<file path="config.mk">
export PLATFORM = asap7
export DESIGN_NAME = guess_judge
export DESIGN_NICKNAME = d
export VERILOG_FILES = /design/src/rtl/game_pkg.sv /design/src/rtl/guess_cmp.sv /design/src/rtl/guess_judge.sv
export SDC_FILE = /design/constraint.sdc
export NUM_CORES = 1
export LEC_CHECK = 0
export BUFFER_PORTS_ARGS = -buffer_cell BUFx3_ASAP7_75t_R
export CAP_MARGIN = 20
export CELL_PAD_IN_SITES_DETAIL_PLACEMENT = 1
export CELL_PAD_IN_SITES_GLOBAL_PLACEMENT = 2
export CORE_MARGIN = 1.5
export CORE_UTILIZATION = 37
export CORNER = BC
export CTS_CLUSTER_DIAMETER = 15
export DETAILED_ROUTE_END_ITERATION = 7
export PLACE_DENSITY = 0.86
export SYNTH_ARGS = -nofsm -noshare
export SYNTH_HDL_FRONTEND = slang
export SYNTH_SLANG_ARGS = --single-unit
</file>
<file path="constraint.sdc">
# times in ps, capacitances in fF
create_clock -name clock -period 480 [get_ports clock]
set_input_delay 96 -clock clock [delete_from_list [all_inputs] [get_ports clock]]
set_output_delay 96 -clock clock [all_outputs]
set_load 5 [all_outputs]
</file>
<file path="src/rtl/game_pkg.sv">
// Shared types and default sizing for the number-guessing game (target generator and judge).
// Constants only; no logic, no latency, no flow control.
package game_pkg;

    localparam int N_DEF         = 6;
    localparam int MAX_TRIES_DEF = 8;

    typedef enum logic [1:0] {
        IDLE = 2'd0,
        PLAY = 2'd1,
        WIN  = 2'd2,
        LOSE = 2'd3
    } state_t;

    typedef enum logic [1:0] {
        NONE = 2'd0,
        LOW  = 2'd1,
        HIGH = 2'd2,
        HIT  = 2'd3
    } result_t;

endpackage

</file>
<file path="src/rtl/guess_cmp.sv">
// Unsigned compare of a guess against the latched target.
// Purely combinational, zero latency; always produces LOW, HIGH or HIT.
module guess_cmp
    import game_pkg::*;
#(
    parameter int N = N_DEF
) (
    input  logic [N-1:0] guess,
    input  logic [N-1:0] target,
    output result_t      result
);

    always_comb begin
        result = HIT;
        if (guess > target) begin
            result = HIGH;
        end else if (guess < target) begin
            result = LOW;
        end
    end

endmodule

</file>
<file path="src/rtl/guess_judge.sv">
// Judges player guesses against a PRBS target captured on start; tracks attempts and a saturating win score.
// All outputs registered, judgement one cycle after accept; guess_ready is high only in PLAY.
module guess_judge
    import game_pkg::*;
#(
    parameter  int N         = N_DEF,
    parameter  int MAX_TRIES = MAX_TRIES_DEF,
    localparam int CW        = $clog2(MAX_TRIES + 1)
) (
    input  logic          clock,
    input  logic          reset_n,
    input  logic          start,
    input  logic [N-1:0]  target,
    input  logic          guess_valid,
    input  logic [N-1:0]  guess,
    output logic          guess_ready,
    output logic          result_valid,
    output logic          too_high,
    output logic          too_low,
    output logic          hit,
    output logic [CW-1:0] attempts,
    output logic          game_over,
    output logic          lose,
    output logic [7:0]    wins,
    output logic [N-1:0]  reveal
);

    state_t         state;
    logic [N-1:0]   target_q;
    result_t        cmp_res;
    logic           accept;
    logic [CW-1:0]  att_next;
    logic           last_try;

    guess_cmp #(.N(N)) u_cmp (
        .guess  (guess),
        .target (target_q),
        .result (cmp_res)
    );

    // guess_ready mirrors state==PLAY, so it can stand in for the state test here.
    assign accept   = guess_valid & guess_ready & ~start;
    assign att_next = attempts + 1'b1;
    assign last_try = (att_next == CW'(MAX_TRIES));

    always_ff @(posedge clock) begin
        if (!reset_n) begin
            state        <= IDLE;
            target_q     <= '0;
            guess_ready  <= 1'b0;
            result_valid <= 1'b0;
            too_high     <= 1'b0;
            too_low      <= 1'b0;
            hit          <= 1'b0;
            attempts     <= '0;
            game_over    <= 1'b0;
            lose         <= 1'b0;
            wins         <= '0;
            reveal       <= '0;
        end else begin
            result_valid <= 1'b0;
            if (start) begin
                state       <= PLAY;
                target_q    <= target;
                guess_ready <= 1'b1;
                too_high    <= 1'b0;
                too_low     <= 1'b0;
                hit         <= 1'b0;
                attempts    <= '0;
                game_over   <= 1'b0;
                lose        <= 1'b0;
                reveal      <= '0;
            end else begin
                unique case (state)
                    PLAY: begin
                        if (accept) begin
                            result_valid <= 1'b1;
                            attempts     <= att_next;
                            too_high     <= (cmp_res == HIGH);
                            too_low      <= (cmp_res == LOW);
                            hit          <= (cmp_res == HIT);
                            // A hit on the final attempt is a win, so test HIT first.
                            if (cmp_res == HIT) begin
                                state       <= WIN;
                                guess_ready <= 1'b0;
                                game_over   <= 1'b1;
                                reveal      <= target_q;
                                if (wins != 8'hFF) begin
                                    wins <= wins + 8'd1;
                                end
                            end else if (last_try) begin
                                state       <= LOSE;
                                guess_ready <= 1'b0;
                                game_over   <= 1'b1;
                                lose        <= 1'b1;
                                reveal      <= target_q;
                            end
                        end
                    end
                    IDLE, WIN, LOSE: begin
                        state <= state;
                    end
                    default: begin
                        state <= IDLE;
                    end
                endcase
            end
        end
    end

endmodule

</file>
==> results.toml, run 1 <==
[clocking]
ctsRootBufferMaster = "BUFx2"
h-tree-depth = 2
cts_setup_buffers = 0
path_clk_slew_ps = 24
post_cts_resized = 0
numClockSinks = 32
ctsHoldBuffers = 0
clockBufferDepth = 2
cts_buffers = 5
cts_tree = "built"
clkLatencyLatePin_ps = 38

[run_status]
status = "completed"

[floorplanning]
die_y_um = 10.8
start_util_pct = 38.6
ios = 41
fp.dieW_um = 10.8
coreArea_um2 = 58.8
num_rows = 28
die-area_um2 = 117

[grt]
grt_util_m3_pct = 9.59
grtUsageTotal_pct = 4.95
m4_usage_pct = 1.73
grt_busiest_layer = "M2"
grt_pass1_wl_um = 763
grt_pass1_vias = 1582
m2_usage_pct = 10.6
grt_overflow = 0
grt_max_degree = 19

[synthesis]
postSynth.asyncResetShare_pct = 0
yosys-top-cells-area = "DFFHQNx1 (41%), OA211x2 (9.2%), INVx1 (6.6%)"
synthCells = 176
synth_ff_type = "DFFHQNx1"
ys_seq_elements = 32
synth_top_area_cell = "DFFHQNx1"
synth_nets = 192
avgSynthCellArea_um2 = 0.129
synth-warning-count = 1
yosysUniqueCellTypes = 31
synthesis.area_um2 = 22.7
yosys.area.top_type_share_pct = 41.1
yosysSeqAreaShare_pct = 41.1

[detailed_routing]
drc = 0
drt-wirelength-per-cell_um = 1.69
drtPass1Iterations = 3
vias_per_cell = 5.88
wl_m2_um = 204
via_count = 1612
dr_wl_m3_um = 213
ant_nets = 0
wl_m4_um = 25
drt_iter0_markers = 30
routed_wl_um = 464

[run]
drv_cap = 0

[critical_path]
crit_chain = "BUFx3, INVx1, AND5x2, NAND3x1, NAND2x2, OA211x2"
cp_top_family = "simple AND/OR/NAND/NOR gates"
crit_fanout = 15
r2r_setup_slack_ps = 262
crit_path_start_kind = "input port"
reg2regPathDepth = 5
slowest_delay_ps = 47
cpMaxStageDelayCell = "AND5x2"
crit_path_end_kind = "flip-flop"
rr_endpoint = "reveal[3]$_SDFFE_PP0P_"
r2r-start = "game_over$_SDFFE_PP0P_"
cp_num_cells = 6
worstPathRequired_ps = 510
arrival_ps = 291
worstSetupPathType = "in2reg"
path_buf_inv = 2

[timing]
finalSetupViolCount = 0
fmax_ghz = 3.82
slew_viol_final = 0
rsz0062_at_grt = "no"
fin_skew_ps = 3.24
tightest_slew_ps = 93.1
hold_viol = 0
period_share_pct = 54.6
post-route-min-period_ps = 262
relSlewSlack_pct = 70.9
setup_tns_ps = 0
setup_ws_ps = 218

[place]
hpwl_um = 373
place_congestion = 0.512
io_buffers = 40
dpl_worst_slack_ps = 175

[pwr]
peakVddDrop_uv = 1690
power_density_nw_per_um2 = 7390
pwr-share-comb_pct = 10.6
swShare_pct = 22.8
cell_internal_pwr_w = 0.000161
pwr-share-clk_pct = 39.7
p_total_w = 0.000209
seq_power_share_pct = 49.7
switchingPower_w = 0.0000477
power_leakage_nw = 18.6

[hold_path]
holdCritPathClass = "reg2reg"
hp-start = "lose$_SDFFE_PP0P_"
holdPathStages = 1
holdPathEnd = "lose$_SDFFE_PP0P_"

[final_layout]
post-route-util_pct = 48.1
layout_common_cells = "BUFx3 (40), INVx1 (34), DFFHQNx1 (32), OA211x2 (18), AND2x2 (11)"
area_delta_synth_final_pct = 24.5
final_nets = 233
antenna_cells = 0
final_common_cell = "BUFx3"
drive_gt1_share_pct = 46.3
## power by group through the flow
stage | registers (W) | logic, W | clock network [W]
3_5_place_dp | 0.000108 | 0.0000223 | 0
3_3_place_gp | 0.000108 | 0.0000222 | 0
4_1_cts | 0.000104 | 0.0000223 | 0.0000834
5_1_grt | 0.000104 | 0.0000232 | 0.0000864
6_report | 0.000104 | 0.0000222 | 0.0000828
2_1_floorplan | 0.000108 | 0.0000166 | 0
## logic make-up after synthesis
logic type	Yosys count	synth area share [%]
buf+inv	42	9.44
flops	32	41.1
fa+ha+maj	2	1.16
simple gates	52	22.9
xor+xnor	9	6.36
compound gates	39	19.0
## layout make-up
cell class	instances	area (um2)
repair buffers	40	3.50
fillers	418	30.5
multi-input cells	102	11.2
clock buffers	8	0.948
flip-flops and latches	32	9.33
inverters	36	1.62
well taps	56	1.63
## through the flow
stage               std cells  instance area, um2  hold slack (ps)
global route              274                28.3             39.1
floorplan                 176                22.7             35.3
CTS                       274                28.3             37.6
global placement          266                27.3             36.4
detailed placement        266                27.3             37.1
finish                    274                28.3             37.5
## metal layers
layer	vias to the layer above	share of wire (%)
M1	667	-
M2	857	44
M3	65	46
M4	23	5.4
M5	0	4.5
M6	0	0
M7	-	0
## worst register-to-register path: cells and delay by family, from the launching register on
kind / cells / stage delay, ps
AND/OR/NAND/NOR: 3 / 131
flip-flops: 1 / 48
buffers and inverters: 1 / 8
AO/OA/AOI/OAI: 1 / 24
## state kept, by name, indices dropped and copies added, names as in the netlist
| signal | cells |
|---|---|
| attempts | 4 |
| game_over | 1 |
| guess_ready | 1 |
| hit | 1 |
| lose | 1 |
| result_valid | 1 |
| reveal | 6 |
| state | 1 |
| target_q | 6 |
| too_high | 1 |
| too_low | 1 |
| wins | 8 |
## synthesized netlist by cell type, types with 2 or more instances
library cell	instances
OAI21x1	2
AO21x1	9
AND4x1	2
BUFx2	4
NAND3x1	2
OA21x2	6
AND2x2	11
XNOR2x2	3
DFFHQNx1	32
XOR2x2	6
OR4x1	4
NOR2x1	4
AOI21x1	2
AND3x1	5
MAJx2	2
OA211x2	18
OR5x1	2
NAND2x1	10
INVx1	34
OR3x1	7
## how the worst max path moves through the flow
stage,start,end,slack (ps)
final,start,reveal[3]$_SDFFE_PP0P_,218
after global routing,start,reveal[1]$_SDFFE_PP0P_,212
after CTS,start,reveal[3]$_SDFFE_PP0P_,222
after detailed placement,start,reveal[3]$_SDFFE_PP0P_,175
after global placement,start,reveal[4]$_SDFFE_PP0P_,181
after floorplan,start,reveal[2]$_SDFFE_PP0P_,235
Note: power is estimated with default switching activity, not from simulation.
==> inputs of run 2 (changes only) <==
- CORE_UTILIZATION: 37 -> 31
- PLACE_DENSITY: 0.86 -> 0.77
- clock period: 480 -> 240 ps (I/O delays scaled with it)
==> results.toml, run 2 (synthesis results as in run 1) <==
[grt]
grt_max_degree = 19
grt_util_m3_pct = 8.12
m4_usage_pct = 1.95
m2_usage_pct = 9.53
grt_overflow = 0
grt_pass1_vias = 1555
grtUsageTotal_pct = 4.39
grt_busiest_layer = "M2"
grt_pass1_wl_um = 747

[detailed_routing]
routed_wl_um = 461
drt_iter0_markers = 32
drt-wirelength-per-cell_um = 1.63
drtPass1Iterations = 3
ant_nets = 0
vias_per_cell = 5.66
via_count = 1601
drc = 0

[critical_path]
crit_path_start_kind = "flip-flop"
crit_start = "game_over$_SDFFE_PP0P_"
reg2regPathDepth = 5
rr_endpoint = "reveal[1]$_SDFFE_PP0P_"
worstSetupPathType = "reg2reg"
crit_end = "reveal[1]$_SDFFE_PP0P_"
arrival_ps = 232
crit_fanout = 9
worstPathRequired_ps = 270
r2r-start = "game_over$_SDFFE_PP0P_"
r2r_setup_slack_ps = 38
crit_path_end_kind = "flip-flop"

[floorplanning]
start_util_pct = 31.8
die-area_um2 = 134
die_y_um = 11.6
fp.dieW_um = 11.6
num_rows = 31
coreArea_um2 = 71.4
ios = 41

[timing]
slew_viol_final = 0
finalSetupViolCount = 0
setup_tns_ps = 0
fmax_ghz = 4.96
hold_viol = 0
tightest_slew_ps = 54.1
fin_skew_ps = 3.08
rsz0062_at_grt = "no"
setup_ws_ps = 38.5
post-route-min-period_ps = 202
period_share_pct = 84.0
relSlewSlack_pct = 83.1

[final_layout]
top_regs = "wins: 8 flops, reveal: 6 flops, target_q: 6 flops"
antenna_cells = 0
post-route-util_pct = 40.3
top_register = "wins"
finalNonFillerCells = 283
fill_cells = 470
final_nets = 236
area_delta_synth_final_pct = 26.7
largest_reg_flops = 8
layout_common_cells = "BUFx3 (42), INVx1 (34), DFFHQNx1 (32), OA211x2 (18), AND2x2 (11)"
drive_gt1_share_pct = 47.1
fin_area_um2 = 28.8
final_common_cell = "BUFx3"

[run_status]
status = "completed"

[place]
dpl_worst_slack_ps = 23.9
dp_cells = 275
hpwl_um = 377
io_buffers = 40
place_congestion = 0.507
placed_area_um2 = 27.8

[clocking]
clockBufferDepth = 2
numClockSinks = 32
clkLatencyLatePin_ps = 38
h-tree-depth = 2
post_cts_resized = 0
cts_tree = "built"
cts_setup_buffers = 0
ctsHoldBuffers = 0
ctsRootBufferMaster = "BUFx2"
cts_buffers = 5
path_clk_slew_ps = 24

[pwr]
peakVddDrop_uv = 2770
power_density_nw_per_um2 = 14500
power_leakage_nw = 19.2

[run]
drv_cap = 0

[hold_path]
holdCritPathClass = "in2reg"
[run 2: worst min path at each step]
stage / from / cells past startpoint / end
5_1_grt: start / 2 / guess_ready$_SDFFE_PN0P_
6_report: start / 2 / guess_ready$_SDFFE_PN0P_
4_1_cts: start / 2 / guess_ready$_SDFFE_PN0P_
3_5_place_dp: lose$_SDFFE_PP0P_ / 1 / lose$_SDFFE_PP0P_
2_1_floorplan: lose$_SDFFE_PP0P_ / 1 / lose$_SDFFE_PP0P_
3_3_place_gp: lose$_SDFFE_PP0P_ / 1 / lose$_SDFFE_PP0P_
[run 2: layer usage]
layer	part of all wire [%]	vias to the layer above	wire length, um
M1	-	673	-
M2	44	838	204
M3	45	61	207
M4	6.1	29	28
M5	4.3	0	20
M6	0	0	0
M7	0	-	0
[run 2: critical path, cell delays in order, from the launching register on]
cell,delay (ps)
DFFHQNx1,49
INVx3,8
OR5x1,34
OR5x1,55
NAND2x2,23
OA211x2,23
[run 2: power breakdown]
group / switching (W) / total [W] / internal, W
Clock: 0.0000717 / 0.000166 / 0.0000940
Sequential: 0.00000441 / 0.000207 / 0.000203
Combinational: 0.0000191 / 0.0000447 / 0.0000256
Total: 0.0000952 / 0.000418 / 0.000323
[run 2: cell type report]
type,instances,area (um2),area share (%)
clock buffer,8,0.948,3.30
multi-input combinational,102,11.2,39.0
inverter,36,1.62,5.63
tap,62,1.81,6.29
sequential,32,9.33,32.5
timing repair buffer,43,3.82,13.3
[run 2: stage by stage]
| step | hold WS (ps) | power (W) |
|---|---|---|
| 4_1_cts | 24.2 | 0.000421 |
| 5_1_grt | 21.4 | 0.000430 |
| 6_report | 24.4 | 0.000418 |
| 3_5_place_dp | 36.7 | 0.000261 |
| 2_1_floorplan | 35.3 | 0.000248 |
| 3_3_place_gp | 36.5 | 0.000261 |
